==> config.mk <==
export PLATFORM = asap7
export DESIGN_NAME = vga_timing_gen_flat
export DESIGN_NICKNAME = d
export VERILOG_FILES = /design/src/rtl/vga_timing_gen_if.sv /design/src/rtl/vga_timing_gen.sv /design/src/flat_wrapper.sv
export SDC_FILE = /design/constraint.sdc
export NUM_CORES = 1
export LEC_CHECK = 0
export BUFFER_PORTS_ARGS = -buffer_cell BUFx4_ASAP7_75t_R
export CAP_MARGIN = 20
export CORE_ASPECT_RATIO = 0.8
export CORE_UTILIZATION = 45
export CORNER = TC
export CTS_CLUSTER_SIZE = 10
export DETAILED_ROUTE_END_ITERATION = 16
export GPL_TIMING_DRIVEN = 0
export PLACE_DENSITY = 0.7
export SLEW_MARGIN = 20
export SYNTH_ARGS = -nofsm -noshare
export SYNTH_HDL_FRONTEND = slang
export SYNTH_SLANG_ARGS = --single-unit
export TNS_END_PERCENT = 20
==> constraint.sdc <==
# times in ps, capacitances in fF
create_clock -name clk -period 380 [get_ports clk]
set_clock_uncertainty 5 [all_clocks]
set_input_delay 57 -clock clk [delete_from_list [all_inputs] [get_ports clk]]
set_output_delay 57 -clock clk [all_outputs]
set_load 0.5 [all_outputs]
==> src/rtl/vga_timing_gen_if.sv <==
// Pixel-stream bundle shared by the timing source and every draw/overlay stage.
// The timing generator drives it through the 'out' modport; draw stages read it through 'in'.
interface vga_if;
   logic [10:0] vcount;
   logic        vsync;
   logic        vblnk;
   logic [10:0] hcount;
   logic        hsync;
   logic        hblnk;
   logic [11:0] rgb;

   modport out (output vcount, vsync, vblnk, hcount, hsync, hblnk, rgb);
   modport in  (input  vcount, vsync, vblnk, hcount, hsync, hblnk, rgb);
endinterface

==> src/rtl/vga_timing_gen.sv <==
// Free-running 1024x768@60 raster timing source with pixel-enable stall.
// Every output is a flop loaded from the next-pixel values, so all fields describe the same pixel.
module vga_timing_gen #(
   parameter int   H_ACTIVE    = 1024,
   parameter int   H_FP        = 24,
   parameter int   H_SYNC      = 136,
   parameter int   H_BP        = 160,
   parameter int   V_ACTIVE    = 768,
   parameter int   V_FP        = 3,
   parameter int   V_SYNC      = 6,
   parameter int   V_BP        = 29,
   parameter logic SYNC_ACTIVE = 1'b1
) (
   input  logic        clk,
   input  logic        rst,
   input  logic        pix_en,
   vga_if.out          vga_out,
   output logic        frame_start,
   output logic [15:0] frame_cnt
);

   localparam int H_TOTAL = H_ACTIVE + H_FP + H_SYNC + H_BP;
   localparam int V_TOTAL = V_ACTIVE + V_FP + V_SYNC + V_BP;

   localparam logic [10:0] H_LAST     = 11'(H_TOTAL - 1);
   localparam logic [10:0] V_LAST     = 11'(V_TOTAL - 1);
   localparam logic [10:0] H_BLNK_ON  = 11'(H_ACTIVE);
   localparam logic [10:0] V_BLNK_ON  = 11'(V_ACTIVE);
   localparam logic [10:0] H_SYNC_ON  = 11'(H_ACTIVE + H_FP);
   localparam logic [10:0] H_SYNC_OFF = 11'(H_ACTIVE + H_FP + H_SYNC - 1);
   localparam logic [10:0] V_SYNC_ON  = 11'(V_ACTIVE + V_FP);
   localparam logic [10:0] V_SYNC_OFF = 11'(V_ACTIVE + V_FP + V_SYNC - 1);

   logic [10:0] hcount_q, hcount_d;
   logic [10:0] vcount_q, vcount_d;
   logic        hsync_q, hsync_d;
   logic        vsync_q, vsync_d;
   logic        hblnk_q, hblnk_d;
   logic        vblnk_q, vblnk_d;
   logic        frame_start_q, frame_start_d;
   logic [15:0] frame_cnt_q, frame_cnt_d;

   logic        h_wrap;
   logic        v_wrap;
   logic [10:0] h_next;
   logic [10:0] v_next;

   always_comb begin
      // >= rather than == so an out-of-range count recovers on the next advance
      h_wrap = (hcount_q >= H_LAST);
      v_wrap = (vcount_q >= V_LAST);
      h_next = h_wrap ? 11'd0 : hcount_q + 11'd1;
      v_next = vcount_q;
      if (h_wrap) begin
         v_next = v_wrap ? 11'd0 : vcount_q + 11'd1;
      end

      hcount_d      = hcount_q;
      vcount_d      = vcount_q;
      hsync_d       = hsync_q;
      vsync_d       = vsync_q;
      hblnk_d       = hblnk_q;
      vblnk_d       = vblnk_q;
      frame_start_d = frame_start_q;
      frame_cnt_d   = frame_cnt_q;

      if (pix_en) begin
         hcount_d      = h_next;
         vcount_d      = v_next;
         hblnk_d       = (h_next >= H_BLNK_ON);
         vblnk_d       = (v_next >= V_BLNK_ON);
         hsync_d       = ((h_next >= H_SYNC_ON) && (h_next <= H_SYNC_OFF)) ? SYNC_ACTIVE : ~SYNC_ACTIVE;
         vsync_d       = ((v_next >= V_SYNC_ON) && (v_next <= V_SYNC_OFF)) ? SYNC_ACTIVE : ~SYNC_ACTIVE;
         frame_start_d = h_wrap && v_wrap;
         frame_cnt_d   = (h_wrap && v_wrap) ? frame_cnt_q + 16'd1 : frame_cnt_q;
      end
   end

   always_ff @(posedge clk or posedge rst) begin
      if (rst) begin
         hcount_q      <= 11'd0;
         vcount_q      <= 11'd0;
         hsync_q       <= ~SYNC_ACTIVE;
         vsync_q       <= ~SYNC_ACTIVE;
         hblnk_q       <= 1'b0;
         vblnk_q       <= 1'b0;
         frame_start_q <= 1'b0;
         frame_cnt_q   <= 16'd0;
      end else begin
         hcount_q      <= hcount_d;
         vcount_q      <= vcount_d;
         hsync_q       <= hsync_d;
         vsync_q       <= vsync_d;
         hblnk_q       <= hblnk_d;
         vblnk_q       <= vblnk_d;
         frame_start_q <= frame_start_d;
         frame_cnt_q   <= frame_cnt_d;
      end
   end

   // Colour is owned by the downstream draw stages; the source only supplies black.
   assign vga_out.rgb    = 12'h000;
   assign vga_out.hcount = hcount_q;
   assign vga_out.vcount = vcount_q;
   assign vga_out.hsync  = hsync_q;
   assign vga_out.vsync  = vsync_q;
   assign vga_out.hblnk  = hblnk_q;
   assign vga_out.vblnk  = vblnk_q;
   assign frame_start    = frame_start_q;
   assign frame_cnt      = frame_cnt_q;

endmodule

==> src/flat_wrapper.sv <==
// flat-port wrapper written by rule: the top's interface ports become plain ports
module vga_timing_gen_flat 
#(
   parameter int   H_ACTIVE    = 1024,
   parameter int   H_FP        = 24,
   parameter int   H_SYNC      = 136,
   parameter int   H_BP        = 160,
   parameter int   V_ACTIVE    = 768,
   parameter int   V_FP        = 3,
   parameter int   V_SYNC      = 6,
   parameter int   V_BP        = 29,
   parameter logic SYNC_ACTIVE = 1'b1
)
  (clk, rst, pix_en, frame_start, frame_cnt, vga_out_vcount, vga_out_vsync, vga_out_vblnk, vga_out_hcount, vga_out_hsync, vga_out_hblnk, vga_out_rgb);
  vga_if vga_out_i ();
  input  logic clk;
  input  logic rst;
  input  logic pix_en;
  output logic frame_start;
  output logic [15:0] frame_cnt;
  output wire logic [$bits(vga_out_i.vcount)-1:0] vga_out_vcount;
  output wire logic [$bits(vga_out_i.vsync)-1:0] vga_out_vsync;
  output wire logic [$bits(vga_out_i.vblnk)-1:0] vga_out_vblnk;
  output wire logic [$bits(vga_out_i.hcount)-1:0] vga_out_hcount;
  output wire logic [$bits(vga_out_i.hsync)-1:0] vga_out_hsync;
  output wire logic [$bits(vga_out_i.hblnk)-1:0] vga_out_hblnk;
  output wire logic [$bits(vga_out_i.rgb)-1:0] vga_out_rgb;
  assign vga_out_vcount = vga_out_i.vcount;
  assign vga_out_vsync = vga_out_i.vsync;
  assign vga_out_vblnk = vga_out_i.vblnk;
  assign vga_out_hcount = vga_out_i.hcount;
  assign vga_out_hsync = vga_out_i.hsync;
  assign vga_out_hblnk = vga_out_i.hblnk;
  assign vga_out_rgb = vga_out_i.rgb;
  vga_timing_gen #(.H_ACTIVE(H_ACTIVE), .H_FP(H_FP), .H_SYNC(H_SYNC), .H_BP(H_BP), .V_ACTIVE(V_ACTIVE), .V_FP(V_FP), .V_SYNC(V_SYNC), .V_BP(V_BP), .SYNC_ACTIVE(SYNC_ACTIVE)) u_core (.clk(clk), .rst(rst), .pix_en(pix_en), .vga_out(vga_out_i), .frame_start(frame_start), .frame_cnt(frame_cnt));
endmodule
==> results of run 1 <==
-- logic make-up (layout without fill, tap and decap cells) --
| family | count (synthesis) | count (layout) | synth area share [%] |
|---|---|---|---|
| buf+inv | 68 | 139 | 10.2 |
| flops | 42 | 42 | 43.8 |
| compound gates | 68 | 68 | 19.4 |
| xor+xnor | 14 | 14 | 6.26 |
| other cells | 2 | 54 | 0.241 |
| simple gates | 77 | 77 | 20.1 |
-- cells in the mapped netlist, types with 2 or more instances --
master       number
AOI21x1           2
OR3x1            14
OR5x1             5
NOR2x1            8
XNOR2x2          12
AO21x1           33
AO32x1            7
DFFASRHQNx1      42
AND5x1            4
OR4x1            10
OA21x2           10
OAI21x1           8
AND3x1            7
NAND2x1           4
OA211x2           3
XNOR2x1           2
BUFx2            20
OR2x2            11
INVx1            46
AND4x1            5
AND2x2            8
-- flip-flops by register name, summed over array words and instances (netlist names) --
| register | cells |
|---|---|
| u_core.frame_cnt | 16 |
| u_core.frame_start | 1 |
| u_core.vga_out.hblnk | 1 |
| u_core.vga_out.hcount | 10 |
| u_core.vga_out.hsync | 1 |
| u_core.vga_out.vblnk | 1 |
| u_core.vga_out.vcount | 11 |
| u_core.vga_out.vsync | 1 |
-- power breakdown --
| part | internal (mW) | total (mW) | switching, mW |
|---|---|---|---|
| registers | 0.108 | 0.118 | 0.0104 |
| clock network | 0.0345 | 0.0788 | 0.0443 |
| logic | 0.0568 | 0.101 | 0.0443 |
| total | 0.199 | 0.298 | 0.0991 |
-- routing by layer --
| metal | GRT usage [%] | vias to the layer above | share of wire, % |
|---|---|---|---|
| M1 | - | 1098 | - |
| M4 | 2.37 | 35 | 8.8 |
| M2 | 19.2 | 1575 | 44 |
| M3 | 13.8 | 187 | 44 |
| M7 | 0 | - | 0 |
| M6 | 0 | 0 | 0 |
| M5 | 2.35 | 0 | 3.3 |
-- cell type report --
type	count	area, sq um
multi-input combinational	159	16.6
clock buffer	7	0.744
fill	438	30.7
buffer	21	1.60
clock inverter	1	0.0875
sequential	42	15.9
tap	58	1.69
timing repair buffer	64	6.49
tie	54	2.36
inverter	46	2.03
-- final timing paths --
check / endpoint / depth (start not counted) / slack (ps) / startpoint
setup / recovery: u_core.frame_cnt[15] / 7 / 9 / u_core.vga_out.hcount[8]
hold / removal: u_core.vga_out.vcount[4] / 2 / 13 / rst
setup reg to reg: u_core.frame_cnt[15] / 7 / 9 / u_core.vga_out.hcount[8]
hold reg to reg: u_core.vga_out.vcount[9] / 1 / 56 / u_core.vga_out.vcount[9]
max in group asynchronous: u_core.vga_out.hcount[5] / 3 / 285 / rst
min in group clk: u_core.vga_out.vcount[0] / 3 / 46 / pix_en
-- through the flow --
step / hold slack, ps / worst slack [ps] / utilization (%) / instances / cell area [sq um]
floorplan: 53.7 / -11.9 / - / 323 / 38.6
global placement: 56.7 / -30.2 / 57.4 / 426 / 44.9
detailed placement: 58.0 / -30.8 / 57.8 / 427 / 45.2
CTS: 13.9 / 1.15 / 60.4 / 448 / 47.2
global route: 13.3 / -0.269 / 60.8 / 452 / 47.5
finish: 12.5 / 8.76 / 60.8 / 452 / 47.5
-- what timing repair did --
item | CTS | global route
pin swaps | 3 | 5
hold endpoints to repair | 0 | 0
setup buffers | 13 | 5
gates resized for setup | 1 | 1
endpoints found under the setup margin | 5 | 3
==> reports/results.md, run 1 <==
| Item | This run | Unit |
| --- | --- | --- |
| Worst setup SP type | flip-flop | - |
| Post-synth top flop | DFFASRHQNx1 | - |
| Total CTS buffers | 5 | - |
| Rows | 29 | - |
| Vertical die dimension | 10.0 | um |
| Cell type contributing the most total cell area after synthesis | DFFASRHQNx1 | - |
| Series of cell instances along the critical path | AO21x1 > BUFx2 > OR4x1 > BUFx6f > OR5x1 > OR5x1 > XNOR2x1 | - |
| Hold Path Class | in2async | - |
| Via total after detailed routing | 2,895 | - |
| Commonest non-fill, non-tap cells in the layout | INVx1, BUFx4, DFFASRHQNx1, TIEHIx1, AO21x1 | - |
| Ys Warns | 1 | - |
| Clock sink count | 42 | - |
| Critical path capture point type | flip-flop | - |
| Via count of the first global-routing pass | 2,573 | - |
| Root buf cell | BUFx2 | - |
| Max-capacitance violation count | 0 | - |
| Count of pins over their slew limit | 0 | - |
| Average detailed-routed wire length per instance | 1.68 | um |
| Number of instances in the synthesized netlist | 271 | - |
| Sum of routed wire segments on M2 | 332 | um |
| Area growth, synth to finish | 30.9 | % |
| Clock period minus worst slack | 371 | ps |
| M3 layer wire length in the routed design | 334 | um |
| Cells taking the most area after synthesis | DFFASRHQNx1, AO21x1, INVx1 | - |
| Cell area after synthesis | 36.3 | sq um |
| Number of port buffers | 45 | - |
| Overall power after layout | 298 | uW |
| Highest attainable clock frequency | 2690 | MHz |
| Average vias per placed instance | 6.40 | - |
| Slew @ Worst Pin | 84.5 | ps |
| Mean area per synthesized cell | 0.134 | sq um |
| Fin. Hold Viols | 0 | - |
| Share of synthesized flip-flops with an asynchronous set or reset | 100 | % |
| Library cell appearing most often on the critical path | OR5x1 | - |
| Wire length reported by the detailed router | 759 | um |
| Pre-antenna DRT Iters | 3 | - |
| Standby leakage power | 40.5 | nW |
| Clock tree from TritonCTS | done | - |
| Core outline area | 78.2 | sq um |
| Final weighted congestion in routability-driven placement | 0.569 | - |
| Starting Density | 46.4 | % |
| Total congestion overflow | 0 | - |
| CTS max path bufs | 2 | - |
| Part of the Yosys area used for sequential elements | 43.8 | % |
| DIE WIDTH | 12.0 | um |
| Share of the synthesized area in the top cell type | 43.8 | % |
| Htree depth | 2 | - |
| Slew Limit Headroom | 73.6 | % |
| Sum of net half-perimeters after detailed placement | 571 | um |
| Top-level port count | 58 | - |
| Combined global-route utilization of all metal layers | 7.71 | % |
| Top Family by Delay on Critical Path | simple AND/OR/NAND/NOR gates | - |
| Signal arrival time at the worst endpoint | 404 | ps |
| Count of unique library cells instantiated by Yosys | 31 | - |
| Slowest cell delay on critical path | 89 | ps |
| Clock transition at the registers of the reported paths | 41 | ps |
| Detailed Route Iter0 Violations | 86 | - |
| Power Density | 6280 | mW/mm^2 |
| Nets | 396 | - |
| Register bit total from synthesis | 42 | - |
| Cell with the biggest individual delay on the critical path | DFFASRHQNx1 | - |
| Share of the cycle needed by the critical path after routing | 97.7 | % |
| Antenna Cells | 0 | - |
| Biggest fanout along the worst timing path | 8 | - |
| Max rail drop VDD | 1620 | uV |
| Status | complete, no violations | - |
| Worst skew pair latency | 56 | ps |
| Number of buffers and inverters on the critical path | 2 | - |
| Quantity of hold-fixing buffers added after cts | 0 | - |
| Detailed-route DRC error count | 0 | - |
| Number of setup violations in the final report | 0 | - |
| M4 routed WL | 67 | um |
| Wire length of the first global-routing pass | 1.21 | mm |
| DIE AREA | 121 | sq um |
| Crit path kind | reg2reg | - |
| Number of nets still failing antenna checks after routing | 0 | - |
| Largest net degree at the start of global routing | 26 | - |
| Data required time of the worst path | 413 | ps |
| Setup Total Neg Slack | 0 | ps |
| Share of final-layout standard cells stronger than drive strength 1 | 35.8 | % |
Power figures use the tool's default switching activity.
==> run 2, diff against run 1 <==
Settings changed: CTS_BUF_LIST from default to BUFx4_ASAP7_75t_R BUFx8_ASAP7_75t_R, PLACE_DENSITY 0.7 to 0.71.
==> reports/results.md, run 2 (same netlist as run 1, synthesis figures left out) <==
| Item | This run | Unit | Delta |
| --- | --- | --- | --- |
| Htree depth | 2 | - | unchanged |
| Setup repair after global routing missed its margin | no | - |  |
| Most frequent standard cell in the layout excluding fill and tap cells | BUFx4 | - |  |
| Total CTS buffers | 5 | - | unchanged |
| Share of final-layout standard cells stronger than drive strength 1 | 35.9 | % | was 35.8% |
| Vertical die dimension | 10.0 | um | unchanged |
| Commonest non-fill, non-tap cells in the layout | BUFx4, INVx1, DFFASRHQNx1, TIEHIx1, AO21x1 | - | was INVx1, BUFx4, DFFASRHQNx1, TIEHIx1, AO21x1 |
| DIE AREA | 121 | sq um | unchanged |
| Nets | 398 | - | was 396 |
| Slew @ Worst Pin | 99.0 | ps | was 84.5 ps |
| Critical path capture point type | flip-flop | - | unchanged |
| Wire length of the first global-routing pass | 1.19 | mm | was 1.21 mm |
| Slowest cell delay on critical path | 80 | ps | was 89 ps |
| Root buf cell | BUFx4 | - | was BUFx2 |
| Max rail drop VDD | 1740 | uV | was 1620 uV |
| Pre-antenna DRT Iters | 4 | - | was 3 |
| CTS max path bufs | 2 | - | unchanged |
| Crit path kind | reg2reg | - | unchanged |
| Highest attainable clock frequency | 2660 | MHz | was 2690 MHz |
| Slew Limit Headroom | 69.1 | % | was 73.6% |
| Detailed-route DRC error count | 0 | - | unchanged |
| Via total after detailed routing | 2,880 | - | was 2,895 |
| Worst r2r dst | u_core.frame_cnt[15] | - | unchanged |
| Detailed Route Iter0 Violations | 121 | - | was 86 |
| Average detailed-routed wire length per instance | 1.65 | um | was 1.68 um |
| Number of flip-flops in the largest register | 16 | - | unchanged |
| Number of port buffers | 45 | - | unchanged |
| Final weighted congestion in routability-driven placement | 0.565 | - | was 0.569 |
| Core outline area | 78.2 | sq um | unchanged |
| Max-capacitance violation count | 0 | - | unchanged |
| Starting Density | 46.4 | % | unchanged |
| Wire length reported by the detailed router | 747 | um | was 759 um |
| Fin. Hold Viols | 0 | - | unchanged |
| Largest net degree at the start of global routing | 23 | - | was 26 |
| Clock transition at the registers of the reported paths | 25 | ps | was 41 ps |
| Worst setup SP type | flip-flop | - | unchanged |
| Clock period minus worst slack | 376 | ps | was 371 ps |
| Top-level port count | 58 | - | unchanged |
| Worst Reg-to-Reg Cells | 7 | - | unchanged |
| Via count of the first global-routing pass | 2,480 | - | was 2,573 |
| Hold Path Class | in2async | - | unchanged |
| Combined global-route utilization of all metal layers | 7.53 | % | was 7.71% |
| Power Density | 6260 | mW/mm^2 | was 6280 mW/mm^2 |
| Status | complete, no violations | - | unchanged |
| Biggest fanout along the worst timing path | 6 | - | was 8 |
| Fillers | 465 | - | was 438 |
| Top Family by Delay on Critical Path | simple AND/OR/NAND/NOR gates | - | unchanged |
| Number of setup violations in the final report | 0 | - | unchanged |
| Total congestion overflow | 0 | - | unchanged |
| Cell with the biggest individual delay on the critical path | DFFASRHQNx1 | - | unchanged |
| Number of nets still failing antenna checks after routing | 0 | - | unchanged |
| Antenna Cells | 0 | - | unchanged |
| Data required time of the worst path | 415 | ps | was 413 ps |
| DIE WIDTH | 12.0 | um | unchanged |
| R2R setup slack | 4 | ps | was 9 ps |
| Count of pins over their slew limit | 0 | - | unchanged |
| Rows | 29 | - | unchanged |
| Average vias per placed instance | 6.34 | - | was 6.40 |
| Startpoint of the lowest-slack register-to-register path | u_core.vga_out.hcount[2] | - | was u_core.vga_out.hcount[8] |
| Worst skew pair latency | 57 | ps | was 56 ps |
| Sum of net half-perimeters after detailed placement | 561 | um | was 571 um |
| Area growth, synth to finish | 31.2 | % | was 30.9% |
| Number of buffers and inverters on the critical path | 1 | - | was 2 |
| Share of the core filled with cells in the final layout | 60.9 | % | was 60.8% |
| Overall power after layout | 298 | uW | about the same |
| Clock sink count | 42 | - | unchanged |
| Series of cell instances along the critical path | OR4x1 > OA21x2 > OR4x1 > BUFx6f > OR5x1 > OR5x1 > XNOR2x1 | - | was AO21x1 > BUFx2 > OR4x1 > BUFx6f > OR5x1 > OR5x1 > XNOR2x1 |
| Standby leakage power | 40.6 | nW | was 40.5 nW |
| Clock tree from TritonCTS | done | - | unchanged |
| Share of the cycle needed by the critical path after routing | 99.0 | % | was 97.7% |
| Signal arrival time at the worst endpoint | 411 | ps | was 404 ps |
-- run 2: repair_timing --
item                       CTS  global route
resized for setup            1             0
hold buffers                 0             0
setup buffers                9            11
pin swaps                    5             1
setup endpoints to repair    4             2
-- run 2: worst max path at each step --
stage / startpoint / end / slack [ps] / cells past startpoint
floorplan: u_core.vga_out.hcount[2] / u_core.frame_cnt[15] / -12 / 8
global placement: u_core.vga_out.hcount[2] / u_core.frame_cnt[15] / -30 / 8
detailed placement: u_core.vga_out.hcount[2] / u_core.frame_cnt[15] / -33 / 8
CTS: u_core.vga_out.vcount[3] / u_core.frame_cnt[15] / 0.4 / 7
global route: u_core.vga_out.hcount[2] / u_core.frame_cnt[15] / 0.5 / 7
finish: u_core.vga_out.hcount[2] / u_core.frame_cnt[15] / 4 / 7
-- run 2: worst reg2reg max path, stage delays in order, from the launching register on --
cell and delay [ps]:
DFFASRHQNx1 80, OR4x1 49, OA21x2 29, OR4x1 42, BUFx6f 21, OR5x1 61, OR5x1 58, XNOR2x1 14
-- run 2: layer usage --
metal / GRT usage, % / routed length, um / vias to the layer above
M7: 0 / 0 / -
M3: 13.2 / 329 / 191
M6: 0 / 0 / 0
M4: 2.05 / 76 / 34
M5: 2.39 / 27 / 0
M1: - / - / 1102
M2: 19.3 / 314 / 1553
-- run 2: final cells by class --
class,count,area (sq um),share of cell area (%)
flip-flops and latches,42,15.9,33.4
well taps,58,1.69,3.55
clock buffers,6,0.685,1.44
plain buffers,21,1.60,3.37
clock inverters,2,0.146,0.306
repair buffers,66,6.60,13.9
tie cells,54,2.36,4.96
inverters,46,2.03,4.25
multi-input cells,159,16.6,34.9
-- run 2: where the power goes --
group	switching (mW)	internal (mW)	total, mW	leakage [nW]
Combinational	0.0405	0.0568	0.0973	32.7
Clock	0.0440	0.0346	0.0786	0.989
Sequential	0.0140	0.109	0.123	6.94
-- run 2: through the flow --
step | std cells | setup WS [ps] | area [sq um] | TNS [ps] | hold slack [ps]
after floorplan | 323 | -11.9 | 38.6 | -18.2 | 53.7
after global placement | 426 | -30.2 | 44.9 | -77.3 | 57.0
after detailed placement | 427 | -32.9 | 45.2 | -89.8 | 56.8
after CTS | 443 | 0.398 | 46.7 | 0 | 20.2
after global routing | 454 | 0.507 | 47.6 | 0 | 20.9
final | 454 | 3.88 | 47.6 | 0 | 20.1
==> run 3, diff against run 2 <==
Settings changed: REMOVE_ABC_BUFFERS from default to 1.
==> reports/results.md, run 3 (same netlist as run 1, synthesis figures left out) <==
| Item | This run | Unit | Delta |
| --- | --- | --- | --- |
| Final weighted congestion in routability-driven placement | 0.555 | - | was 0.565 |
| Clock period minus worst slack | 372 | ps | was 376 ps |
| Fillers | 418 | - | was 465 |
| Sum of routed wire segments on M2 | 290 | um | was 314 um |
| Clock transition at the registers of the reported paths | 27 | ps | was 25 ps |
| Average vias per placed instance | 6.64 | - | was 6.34 |
| Clock tree from TritonCTS | done | - | unchanged |
| Max-capacitance violation count | 0 | - | unchanged |
| Starting Density | 46.4 | % | unchanged |
| Layout Cell Area excl Fill | 44.9 | sq um | was 47.6 sq um |
| Average detailed-routed wire length per instance | 1.74 | um | was 1.65 um |
| Cell Area, Placed | 43.5 | sq um | was 45.2 sq um |
| Max rail drop VDD | 1970 | uV | was 1740 uV |
| Data required time of the worst path | 415 | ps | about the same |
| Highest attainable clock frequency | 2690 | MHz | was 2660 MHz |
| Fin. Hold Viols | 0 | - | unchanged |
| Detailed-route DRC error count | 0 | - | unchanged |
| Sum of net half-perimeters after detailed placement | 536 | um | was 561 um |
| M3 layer wire length in the routed design | 338 | um | was 329 um |
| Overall power after layout | 289 | uW | was 298 uW |
| Worst setup SP type | flip-flop | - | unchanged |
| Signal arrival time at the worst endpoint | 407 | ps | was 411 ps |
| Detailed Route Iter0 Violations | 66 | - | was 121 |
| Total congestion overflow | 0 | - | unchanged |
| Highest routing layer actually used | M5 | - | unchanged |
| Nets | 364 | - | was 398 |
| Total CTS buffers | 5 | - | unchanged |
| Biggest fanout along the worst timing path | 8 | - | was 6 |
| Setup repair after global routing missed its margin | no | - | unchanged |
| Area growth, synth to finish | 23.6 | % | was 31.2% |
| Wire length reported by the detailed router | 731 | um | was 747 um |
| CTS max path bufs | 2 | - | unchanged |
| Largest net degree at the start of global routing | 25 | - | was 23 |
| Instance count after placement with tap cells included | 405 | - | was 427 |
| Clock sink count | 42 | - | unchanged |
| Standby leakage power | 35.5 | nW | was 40.6 nW |
| Number of nets still failing antenna checks after routing | 0 | - | unchanged |
| Number of port buffers | 45 | - | unchanged |
| Antenna Cells | 0 | - | unchanged |
| Htree depth | 2 | - | unchanged |
| Share of final-layout standard cells stronger than drive strength 1 | 30.1 | % | was 35.9% |
| Vertical die dimension | 10.0 | um | unchanged |
| M4 routed WL | 72 | um | was 76 um |
| Slew @ Worst Pin | 134 | ps | was 99.0 ps |
| Power Density | 6440 | mW/mm^2 | was 6260 mW/mm^2 |
| Share of the cycle needed by the critical path after routing | 97.8 | % | was 99.0% |
| Count of pins over their slew limit | 0 | - | unchanged |
| Root buf cell | BUFx4 | - | unchanged |
| DIE WIDTH | 12.0 | um | unchanged |
| Top-level port count | 58 | - | unchanged |
| Critical path capture point type | flip-flop | - | unchanged |
| Quantity of hold-fixing buffers added after cts | 0 | - | unchanged |
| Setup Total Neg Slack | 0 | ps | unchanged |
| Number of setup violations in the final report | 0 | - | unchanged |
| Commonest non-fill, non-tap cells in the layout | BUFx4, INVx1, DFFASRHQNx1, TIEHIx1, AO21x1 | - | unchanged |
| Combined global-route utilization of all metal layers | 7.30 | % | was 7.53% |
| Crit path kind | reg2reg | - | unchanged |
| Slew Limit Headroom | 58.1 | % | was 69.1% |
| Footprint of the flip-flops and latches | 15.9 | sq um | unchanged |
| Total area of multi-input combinational cells | 16.6 | sq um | about the same |
| Rows | 29 | - | unchanged |
| Via total after detailed routing | 2,788 | - | was 2,880 |
| Final non-filler cell total | 420 | - | was 454 |
| DIE AREA | 121 | sq um | unchanged |
| Most frequent standard cell in the layout excluding fill and tap cells | BUFx4 | - | unchanged |
| Pre-antenna DRT Iters | 2 | - | was 4 |
| Core outline area | 78.2 | sq um | unchanged |
| Number of flip-flops in the largest register | 16 | - | unchanged |
| Hold Path Class | in2async | - | unchanged |
| Worst skew pair latency | 58 | ps | was 57 ps |
| Wire length of the first global-routing pass | 1.17 | mm | was 1.19 mm |
| Via count of the first global-routing pass | 2,519 | - | was 2,480 |
| Status | complete, no violations | - | unchanged |
## run 3: cell types whose count changed in the layout (fill, tap and decap cells not counted)
cell	delta
BUFx12f	-1
BUFx16f	+1
BUFx2	-20
BUFx3	-13
BUFx6f	-1
BUFx8	-1
INVx5	+1
OR4x1	-1
OR4x2	+1
## run 3: metrics by stage
stage,worst slack (ps),hold slack [ps],utilization (%)
floorplan,-5.43,53.9,-
global placement,-39.9,56.9,55.2
detailed placement,-41.8,58.6,55.6
CTS,8.58,17.6,57.4
global route,1.96,17.0,57.4
finish,8.22,16.5,57.4
## run 3: repair_timing
action	CTS	global route
setup buffers	7	0
resized for setup	1	0
setup endpoints to repair	4	0
## run 3: critical path, cell delays in order (launching register included)
cell and delay (ps):
DFFASRHQNx1 69, OR4x1 53, OA21x2 41, OR4x2 51
OR5x1 63, OR5x1 57, XNOR2x1 14
## run 3: cell type report
type                    count  share of cell area [%]
tie cells                  54                    5.26
well taps                  58                    3.77
clock inverters             3                   0.552
inverters                  46                    4.51
multi-input cells         159                    37.0
repair buffers             53                    12.3
flip-flops and latches     42                    35.5
clock buffers               5                    1.14
## run 3: metal layers
metal  track usage [%]  vias up
M7                   0        -
M6                   0        0
M5                2.49        0
M4                2.47       41
M3                13.5      167
M2                17.3     1544
M1                   -     1036
## run 3: where the power goes
group | switching [mW] | internal [mW] | total, mW
clock network | 0.0483 | 0.0276 | 0.0759
registers | 0.0109 | 0.108 | 0.119
logic | 0.0429 | 0.0510 | 0.0939
## run 3: worst paths after layout
kind / startpoint / end / depth (start not counted) / slack (ps)
max in group asynchronous: rst / u_core.frame_cnt[4] / 3 / 284
min in group clk: pix_en / u_core.vga_out.vcount[8] / 2 / 44
max reg2reg: u_core.vga_out.hcount[2] / u_core.frame_cnt[15] / 6 / 8
max: u_core.vga_out.hcount[2] / u_core.frame_cnt[15] / 6 / 8
min: rst / u_core.frame_cnt[15] / 2 / 17
min reg2reg: u_core.vga_out.vcount[9] / u_core.vga_out.vcount[9] / 1 / 57
